**src/rtl/i2c_sipo_receiver.sv**
```systemverilog
// i2c_sipo_receiver: oversampled I2C-style byte receiver.
// SCL/SDA are synchronized, and edge/condition events are registered once
// before they reach the FSM. Bytes are assembled MSB first on SCL rising
// edges. ACK/NACK is driven in the 9th bit through an open-drain enable.
module i2c_sipo_receiver #(
  parameter int SYNC_STAGES = 2
) (
  input  logic       clk,
  input  logic       rst_n,
  input  logic       scl_in,
  input  logic       sda_in,
  input  logic       ack_en,
  output logic [7:0] data_out,
  output logic       data_valid,
  output logic       start_det,
  output logic       stop_det,
  output logic       busy,
  output logic       sda_oe
);

  typedef enum logic [1:0] {IDLE, DATA, ACK} state_t;

  logic [SYNC_STAGES-1:0] scl_sync_q, sda_sync_q;
  logic                   scl_s, sda_s;
  logic                   scl_d_q, sda_d_q;
  logic                   rise_ev_q, fall_ev_q, start_ev_q, stop_ev_q, bit_q;

  state_t      state_q, state_d;
  logic [2:0]  bit_cnt_q, bit_cnt_d;
  logic [7:0]  shift_q, shift_d;
  logic        full_q, full_d;
  logic [7:0]  data_q, data_d;
  logic        valid_q, valid_d;
  logic        start_det_q, start_det_d;
  logic        stop_det_q, stop_det_d;
  logic        sda_oe_q, sda_oe_d;

  assign scl_s = scl_sync_q[SYNC_STAGES-1];
  assign sda_s = sda_sync_q[SYNC_STAGES-1];

  // Synchronizer chains; they reset to 1 so that reset looks like an idle bus.
  always_ff @(posedge clk or negedge rst_n) begin
    if (!rst_n) begin
      scl_sync_q <= '1;
      sda_sync_q <= '1;
      scl_d_q    <= 1'b1;
      sda_d_q    <= 1'b1;
    end else begin
      scl_sync_q <= {scl_sync_q[SYNC_STAGES-2:0], scl_in};
      sda_sync_q <= {sda_sync_q[SYNC_STAGES-2:0], sda_in};
      scl_d_q    <= scl_s;
      sda_d_q    <= sda_s;
    end
  end

  // Register the bus events, together with the SDA value that goes with them.
  // START/STOP require SCL high in both samples, so they never coincide with
  // an SCL edge.
  always_ff @(posedge clk or negedge rst_n) begin
    if (!rst_n) begin
      rise_ev_q  <= 1'b0;
      fall_ev_q  <= 1'b0;
      start_ev_q <= 1'b0;
      stop_ev_q  <= 1'b0;
      bit_q      <= 1'b1;
    end else begin
      rise_ev_q  <= scl_s & ~scl_d_q;
      fall_ev_q  <= ~scl_s & scl_d_q;
      start_ev_q <= scl_s & scl_d_q & sda_d_q & ~sda_s;
      stop_ev_q  <= scl_s & scl_d_q & ~sda_d_q & sda_s;
      bit_q      <= sda_s;
    end
  end

  // FSM and datapath state register.
  always_ff @(posedge clk or negedge rst_n) begin
    if (!rst_n) begin
      state_q     <= IDLE;
      bit_cnt_q   <= 3'd0;
      shift_q     <= 8'h00;
      full_q      <= 1'b0;
      data_q      <= 8'h00;
      valid_q     <= 1'b0;
      start_det_q <= 1'b0;
      stop_det_q  <= 1'b0;
      sda_oe_q    <= 1'b0;
    end else begin
      state_q     <= state_d;
      bit_cnt_q   <= bit_cnt_d;
      shift_q     <= shift_d;
      full_q      <= full_d;
      data_q      <= data_d;
      valid_q     <= valid_d;
      start_det_q <= start_det_d;
      stop_det_q  <= stop_det_d;
      sda_oe_q    <= sda_oe_d;
    end
  end

  // Next state. STOP and START override everything else and discard any
  // partial byte. full_q marks "8th rise seen, waiting for the falling edge
  // that opens the ACK bit".
  always_comb begin
    state_d     = state_q;
    bit_cnt_d   = bit_cnt_q;
    shift_d     = shift_q;
    full_d      = full_q;
    data_d      = data_q;
    valid_d     = 1'b0;
    start_det_d = 1'b0;
    stop_det_d  = 1'b0;
    sda_oe_d    = sda_oe_q;

    if (stop_ev_q) begin
      stop_det_d = 1'b1;
      state_d    = IDLE;
      bit_cnt_d  = 3'd0;
      shift_d    = 8'h00;
      full_d     = 1'b0;
      sda_oe_d   = 1'b0;
    end else if (start_ev_q) begin
      start_det_d = 1'b1;
      state_d     = DATA;
      bit_cnt_d   = 3'd0;
      shift_d     = 8'h00;
      full_d      = 1'b0;
      sda_oe_d    = 1'b0;
    end else begin
      case (state_q)
        IDLE: begin
        end
        DATA: begin
          if (rise_ev_q) begin
            shift_d   = {shift_q[6:0], bit_q};
            bit_cnt_d = bit_cnt_q + 3'd1;
            if (bit_cnt_q == 3'd7) begin
              data_d  = {shift_q[6:0], bit_q};
              valid_d = 1'b1;
              full_d  = 1'b1;
            end
          end else if (fall_ev_q && full_q) begin
            state_d  = ACK;
            sda_oe_d = ack_en;
            full_d   = 1'b0;
          end
        end
        ACK: begin
          if (fall_ev_q) begin
            sda_oe_d = 1'b0;
            state_d  = DATA;
          end
        end
        default: state_d = IDLE;
      endcase
    end
  end

  assign data_out   = data_q;
  assign data_valid = valid_q;
  assign start_det  = start_det_q;
  assign stop_det   = stop_det_q;
  assign busy       = (state_q != IDLE);
  assign sda_oe     = sda_oe_q;

endmodule

```
**config.mk**
```make
export PLATFORM = asap7
export DESIGN_NAME = i2c_sipo_receiver
export DESIGN_NICKNAME = d
export VERILOG_FILES = /design/src/rtl/i2c_sipo_receiver.sv
export SDC_FILE = /design/constraint.sdc
export NUM_CORES = 1
export LEC_CHECK = 0
export ABC_AREA = 1
export BUFFER_PORTS_ARGS = -buffer_cell BUFx2_ASAP7_75t_R
export CORE_AREA = 1.5 1.5 7.1 11.4
export CORNER = TC
export DETAILED_ROUTE_END_ITERATION = 12
export DIE_AREA = 0 0 8.6 12.9
export SYNTH_ARGS = -nofsm -noshare
export SYNTH_HDL_FRONTEND = slang
export SYNTH_SLANG_ARGS = --single-unit
```
**constraint.sdc**
```tcl
# times in ps, capacitances in fF
create_clock -name clk -period 280 [get_ports clk]
set_input_delay 70 -clock clk [delete_from_list [all_inputs] [get_ports clk]]
set_output_delay 70 -clock clk [all_outputs]
set_load 10 [all_outputs]
```
==> flow_summary.toml, run 1 <==
[global_route]
grt_max_degree = 36
overflow = 0
grt_pass1_wl_um = 623
first_global_vias = 1416
grt_usage = 0.0422

[placement]
dp_hpwl_um = 275
pre_cts_slack_ps = 36.9
place.gp.congestion = 0.525
placed_cells = 271
io_buffers = 17
dpl_cell_area_um2 = 28.1

[timing]
fin_crit_ps = 269
setup_viol_count_final = 0
worstMarginPinSlew_ps = 163
setup_tns_ps = 0
period_share = 0.961
slew_headroom = 0.491
clock_skew_ps = 5.30
whs_ps = 13.7
fmax_mhz = 3720
drv_slew = 0
worst_slack_ps = 11.1
rsz0062_at_grt = "no"
hold_violations = 0

[drt]
wl_m3_um = 194
vias = 1328
drt_wl_total_um = 355
drc_errors = 0
drt_first_iter_violations = 29
wl_per_cell_um = 1.27
via_per_inst = 4.76
first_pass_iters = 2
wl_m2_um = 126
antenna_left = 0
m4WireLength_um = 21

[clock_tree]
cts_resized = 0
cts_hold_buf = 0
cts_tree = "done"
clock_latency_ps = 53
clockBufferDepth = 2
cts_num_sinks = 35
cts_made_buffers = 5
cts_setup_buffers = 0
clk_pin_slew_worst_paths_ps = 34
cts_max_level = 2
clock-root-buffer = "BUFx2"

[logic_synthesis]
synth_seq_cells = 35
yosys_warnings = 1
yosysSeqAreaShare = 0.569
async_reset_ff_frac = 1.00
netlist_instances = 146
ys.flop_type = "DFFASRHQNx1"
syn_avg_cell_area_um2 = 0.160
synth.distinct_cells = 21
netlist_area_um2 = 23.3

[die]
ios = 18
die_area_um2 = 111
rows = 36
fp.coreArea_um2 = 54.1
die_h_um = 12.9
die_w_um = 8.60
start_util = 0.431

[pwr]
ir_worst_vdd_uv = 4610
power_mw = 0.268
p_per_area_nw_per_um2 = 9250
leakage_nw = 18.1

[critical_path]
cp-end-kind = "output port"
start_kind = "flip-flop"
crit_type = "reg -> out"
rrSetupSlack_ps = 30
crit_arrival_ps = 199
required_ps = 210
critPathMaxFanout = 3

[cells_and_area]
num_antenna_cells = 0
nFillCells = 292
drive_gt1_frac = 0.213
instances_no_fill = 279
area_delta_synth_final_pct = 24.3
final_util = 0.536
stdcell_area_um2 = 29.0
nets = 211

[job]
maxCapViolCount = 0

[outcome]
status = "finished, final reports clean"

[worst_hold_path]
hp-class = "in -> reg"
==> placed cells by master (no fill, tap or decap) <==
cell type    synthesis  routed
AND2x2               2       2
AND3x1               3       3
AO21x1               3       3
AO22x1               6       6
AO31x2               1       1
AOI21x1              1       1
BUFx10               0       1
BUFx2                0      21
BUFx3                0       4
BUFx8                0       1
DFFASRHQNx1         35      35
INVx1               34      34
INVx2                1       1
INVx3                1       2
NAND2x1             11      11
NAND2x2              4       4
NAND3x1              4       4
NOR2x1              14      14
NOR2x2               3       3
OA21x2               4       4
OAI21x1             14      14
OAI22x1              2       2
OR3x1                1       1
TIEHIx1              1      35
==> synth_stat cells, types with 2 or more instances <==
| cell type | number | area, µm² |
|---|---|---|
| AND2x2 | 2 | 0.175 |
| AND3x1 | 3 | 0.262 |
| AO21x1 | 3 | 0.262 |
| AO22x1 | 6 | 0.787 |
| DFFASRHQNx1 | 35 | 13.3 |
| INVx1 | 34 | 1.49 |
| NAND2x1 | 11 | 0.962 |
| NAND2x2 | 4 | 0.583 |
| NAND3x1 | 4 | 0.642 |
| NOR2x1 | 14 | 1.22 |
| NOR2x2 | 3 | 0.437 |
| OA21x2 | 4 | 0.408 |
| OAI21x1 | 14 | 1.63 |
| OAI22x1 | 2 | 0.292 |
==> worst paths after layout <==
check / startpoint / end / depth (start not counted)
setup / recovery: state_q[0] / busy / 3
hold / removal: sda_in / sda_sync_q[0] / 1
setup reg to reg: state_q[1] / data_out[0] / 6
hold reg to reg: sda_sync_q[0] / sda_sync_q[1] / 1
max in group asynchronous: rst_n / scl_sync_q[0] / 1
min in group asynchronous: rst_n / stop_det / 1
==> where the power goes <==
part           switching [mW]  internal [mW]  total, mW
logic                  0.0371         0.0188     0.0560
registers             0.00810          0.107      0.115
clock network          0.0505         0.0465     0.0970
==> cell type report <==
cell class              instances  area, µm²  share of cell area
multi-input cells              73       8.11               0.280
inverters                      36       1.62              0.0559
well taps                      72       2.10              0.0725
clock buffers                   7      0.744              0.0257
flip-flops and latches         35       13.3               0.458
repair buffers                 20       1.52              0.0524
tie cells                      35       1.53              0.0529
clock inverters                 1     0.0729             0.00252
==> registers in the layout, summed over array words and instances (netlist names) <==
signal	count
sda_sync_q	2
data_out	8
bit_cnt_q	3
fall_ev_q	1
data_valid	1
full_q	1
state_q	2
bit_q	1
stop_det	1
start_ev_q	1
scl_sync_q	2
shift_q	7
sda_oe	1
scl_d_q	1
stop_ev_q	1
start_det	1
rise_ev_q	1
==> routing by layer <==
metal | global-route usage | share of wire | vias to the layer above
M7 | 0 | 0 | -
M6 | 0 | 0 | 0
M5 | 0.0180 | 0.037 | 0
M4 | 0.0165 | 0.059 | 13
M3 | 0.0922 | 0.55 | 36
M2 | 0.0784 | 0.35 | 747
M1 | - | - | 532
==> worst max-delay path, cell delays in order, from the launching register on <==
cell,delay (ps)
DFFASRHQNx1,71
BUFx3,30
NAND2x1,12
BUFx3,33
==> logic make-up after synthesis <==
| group | count (synthesis) | synth area share |
|---|---|---|
| flops | 35 | 0.569 |
| simple gates | 42 | 0.188 |
| compound gates | 31 | 0.160 |
| other cells | 1 | 0.00188 |
| buf+inv | 37 | 0.0807 |
(Power assumes the default switching activity.)
==> run 2: changes to the inputs <==
- clock period: 280 -> 266 ps (I/O delays scaled with it)
==> run 2 against run 1 <==
Against the previous run:
- global-route usage is 0.082 points lower
- sequential power is 3% higher
- critical path type unchanged
- first-iteration DRC count is 28% higher
==> flow_summary.toml, run 2 (synthesized netlist as in run 1, its figures left out) <==
[pwr]
p_int_mw = 0.184
power.clock.fraction = 0.340
leakage_nw = 19.0
sequentialPowerShare = 0.425
power_switching_mw = 0.0968
power_frac_comb = 0.235
ir_worst_vdd_uv = 4940
p_per_area_nw_per_um2 = 9550
switching_share = 0.345

[clock_tree]
cts_max_level = 2
clock_latency_ps = 50
cts_num_sinks = 35
clockBufferDepth = 2
cts_made_buffers = 5
clk_pin_slew_worst_paths_ps = 31
cts_tree = "done"
clock-root-buffer = "BUFx2"

[critical_path]
path_common_cell = "BUFx3"
crit_chain = "BUFx3, NAND2x1, BUFx3"
crit_arrival_ps = 188
cp_slowest_stage_delay_ps = 65
rrSetupSlack_ps = 27
cp-end-kind = "output port"
cp_slowest_cell = "DFFASRHQNx1"
cp_top_family = "flip-flops"
timing.rr.start = "start_ev_q"
required_ps = 200
r2r_end = "bit_cnt_q[1]"
crit_buf_inv = 2
crit_type = "reg -> out"
start_kind = "flip-flop"
r2r_cells = 6
critPathMaxFanout = 3

[timing]
period_share = 0.956
drv_slew = 0
slew_headroom = 0.725
rsz0062_at_grt = "no"
setup_tns_ps = 0
clock_skew_ps = 4.43
setup_viol_count_final = 0
fin_crit_ps = 254
worstMarginPinSlew_ps = 88.0
hold_violations = 0
whs_ps = 11.6
fmax_mhz = 3930

[worst_hold_path]
hp-start = "scl_in"
hp-class = "in -> reg"
min_to = "scl_sync_q[0]"
whs_path_depth = 1

[drt]
vias = 1341
drt_first_iter_violations = 37
via_per_inst = 4.72
drt_wl_total_um = 356
drc_errors = 0
antenna_left = 0
first_pass_iters = 2
wl_per_cell_um = 1.25

[global_route]
first_global_vias = 1375
overflow = 0
grt_pass1_wl_um = 607
grt_usage = 0.0414
grt_max_degree = 30

[die]
ios = 18
die_w_um = 8.60
rows = 36
start_util = 0.431
fp.coreArea_um2 = 54.1
die_area_um2 = 111
die_h_um = 12.9

[cells_and_area]
stdcell_area_um2 = 29.4
nets = 217
largest_reg_flops = 8
drive_gt1_frac = 0.231
num_antenna_cells = 0
area_delta_synth_final_pct = 26.2
final_util = 0.544
layout_common_cells = "DFFASRHQNx1, TIEHIx1, INVx1, BUFx2"

[placement]
place.gp.congestion = 0.530
io_buffers = 17
dpl_cell_area_um2 = 28.6
dp_hpwl_um = 284

[outcome]
status = "finished, final reports clean"

[job]
maxCapViolCount = 0
[run 2: repair_timing]
action / 4_1_cts / 5_1_grt
hold buffers: 0 / 0
endpoints found under the setup margin: 1 / 1
setup buffers: 0 / 1
pin swaps: 0 / 0
resized for setup: 1 / 0
[run 2: cell type report]
cell class,instances,area (µm²)
multi-input combinational,73,8.11
sequential,35,13.3
timing repair buffer,26,2.04
tie,35,1.53
fill,290,24.7
tap,72,2.10
inverter,36,1.62
clock buffer,7,0.744
[run 2: power by group through the flow]
stage	Clock, mW	Sequential (mW)	Combinational (mW)
after global placement	0	0.123	0.0649
after detailed placement	0	0.123	0.0651
after global routing	0.102	0.120	0.0695
after floorplan	0	0.125	0.0464
final	0.0955	0.119	0.0660
after CTS	0.0977	0.120	0.0657
[run 2: worst max-delay path by stage]
stage / from / to / depth (start not counted)
after floorplan: stop_ev_q / data_out[4] / 6
after global placement: start_ev_q / bit_cnt_q[1] / 6
after detailed placement: start_ev_q / bit_cnt_q[1] / 6
after CTS: state_q[0] / busy / 3
after global routing: state_q[1] / busy / 3
final: state_q[1] / busy / 3
[run 2: per-layer routing]
layer / vias to the layer above / track usage / wire length, µm
M7: - / 0 / 0
M4: 14 / 0.0179 / 25
M5: 0 / 0.0165 / 13
M3: 46 / 0.0903 / 193
M1: 543 / - / -
M6: 0 / 0 / 0
M2: 738 / 0.0764 / 124
[run 2: through the flow]
stage / worst slack [ps] / instances / power (mW)
global route: 1.17 / 284 / 0.292
global placement: 33.9 / 276 / 0.188
floorplan: 16.1 / 180 / 0.171
detailed placement: 32.8 / 276 / 0.188
CTS: 4.67 / 283 / 0.283
finish: 11.7 / 284 / 0.281
==> run 3: changes to the inputs <==
- GPL_TIMING_DRIVEN: not set -> 0
- clock period: 266 -> 300 ps (I/O delays scaled with it)
==> run 3 against run 2 <==
Against the previous run:
- power down 15%
- clock skew about the same
- clock power down 15%
- register-to-register slack better by 5 ps
- highest routed layer unchanged
==> flow_summary.toml, run 3 (synthesized netlist as in run 1, its figures left out) <==
[pwr]
leakage_nw = 18.2
p_per_area_nw_per_um2 = 8300
power_switching_mw = 0.0860
p_int_mw = 0.153
switching_share = 0.359
power_frac_comb = 0.207
ir_worst_vdd_uv = 5880
power_mw = 0.239
sequentialPowerShare = 0.452
power.clock.fraction = 0.341

[critical_path]
rrSetupSlack_ps = 32
cp-end-kind = "output port"
cp_top_family = "flip-flops"
required_ps = 225
critPathMaxFanout = 4
r2r_end = "data_out[4]"
start_kind = "flip-flop"
crit_chain = "NAND2x1, BUFx2"
cp_slowest_stage_delay_ps = 84
crit_type = "reg -> out"
r2r_cells = 6
timing.rr.start = "stop_ev_q"
cp_slowest_cell = "DFFASRHQNx1"
cp-startpoint = "state_q[1]"
crit_buf_inv = 1
crit_arrival_ps = 199

[worst_hold_path]
hp-class = "in -> reg"
min_to = "scl_sync_q[0]"
hp-start = "scl_in"
whs_path_depth = 1

[clock_tree]
clock_latency_ps = 51
cts_max_level = 2
cts_made_buffers = 5
cts_hold_buf = 0
clockBufferDepth = 2
cts_tree = "done"
cts_num_sinks = 35
clk_pin_slew_worst_paths_ps = 31
cts_resized = 0
clock-root-buffer = "BUFx2"
cts_setup_buffers = 0

[timing]
drv_slew = 0
setup_viol_count_final = 0
worstMarginPinSlew_ps = 160
hold_violations = 0
slew_headroom = 0.500
fmax_mhz = 3650
setup_tns_ps = 0
clock_skew_ps = 4.40
period_share = 0.914
rsz0062_at_grt = "no"
fin_crit_ps = 274
worst_slack_ps = 25.7

[drt]
via_per_inst = 4.71
wl_m2_um = 122
first_pass_iters = 4
drt_first_iter_violations = 20
m4WireLength_um = 23
vias = 1306
wl_m3_um = 189
drt_wl_total_um = 348
wl_per_cell_um = 1.26
antenna_left = 0
drc_errors = 0

[global_route]
first_global_vias = 1337
grt_pass1_wl_um = 616
overflow = 0
grt_max_degree = 36
grt_usage = 0.0422

[die]
rows = 36
ios = 18
die_area_um2 = 111
start_util = 0.431
die_w_um = 8.60
fp.coreArea_um2 = 54.1
die_h_um = 12.9

[cells_and_area]
largest_reg_flops = 8
area_delta_synth_final_pct = 23.8
stdcell_area_um2 = 28.8
nets = 209
layout_common_cells = "DFFASRHQNx1, TIEHIx1, INVx1, BUFx2"
regArea_um2 = 13.3
nFillCells = 291
multiInputGateArea_um2 = 8.11
num_antenna_cells = 0
instances_no_fill = 277
drive_gt1_frac = 0.205

[outcome]
status = "finished, final reports clean"

[placement]
io_buffers = 17
pre_cts_slack_ps = 32.8
place.gp.congestion = 0.526
dp_hpwl_um = 274
placed_cells = 269
dpl_cell_area_um2 = 28.1

[job]
maxCapViolCount = 0
run 3: cell count changes in the layout (fill, tap and decap cells not counted):
| cell | change |
|---|---|
| BUFx12f | +1 |
| BUFx8 | -1 |
| BUFx3 | -10 |
| BUFx2 | +3 |
run 3: cell type report:
cell class | count | area share
plain buffers | 1 | 0.00910
clock buffers | 8 | 0.0248
inverters | 36 | 0.0561
multi-input cells | 73 | 0.281
flip-flops and latches | 35 | 0.460
well taps | 72 | 0.0728
tie cells | 35 | 0.0531
repair buffers | 17 | 0.0430
run 3: worst max-delay path by stage:
| stage | depth (start not counted) | slack, ps | to |
|---|---|---|---|
| 4_1_cts | 2 | 23 | busy |
| 3_5_place_dp | 6 | 33 | data_out[4] |
| 6_report | 2 | 26 | busy |
| 2_1_floorplan | 6 | 50 | data_out[4] |
| 5_1_grt | 2 | 17 | busy |
| 3_3_place_gp | 6 | 35 | data_out[4] |
run 3: through the flow:
| step | hold slack [ps] | utilization |
|---|---|---|
| 2_1_floorplan | 46.6 | - |
| 3_3_place_gp | 47.1 | 0.520 |
| 3_5_place_dp | 47.4 | 0.520 |
| 4_1_cts | 17.6 | 0.533 |
| 5_1_grt | 14.1 | 0.533 |
| 6_report | 19.7 | 0.533 |
run 3: per-layer routing:
metal | track usage | vias up | part of all wire
M5 | 0.0184 | 0 | 0.037
M4 | 0.0172 | 13 | 0.066
M6 | 0 | 0 | 0
M7 | 0 | - | 0
M3 | 0.0938 | 32 | 0.54
M2 | 0.0752 | 733 | 0.35
M1 | - | 528 | -
run 3: worst reg2reg max path: stages, from the launching register on:
cell	delay (ps)
DFFASRHQNx1	89
NAND2x2	44
NOR2x2	20
NAND2x2	20
NOR2x2	28
BUFx12f	30
OAI22x1	17
run 3: power groups by stage:
stage | registers, mW | logic [mW] | clock network, mW
finish | 0.108 | 0.0494 | 0.0816
global route | 0.109 | 0.0526 | 0.0878
CTS | 0.109 | 0.0498 | 0.0831
detailed placement | 0.112 | 0.0496 | 0
global placement | 0.111 | 0.0491 | 0
floorplan | 0.111 | 0.0411 | 0
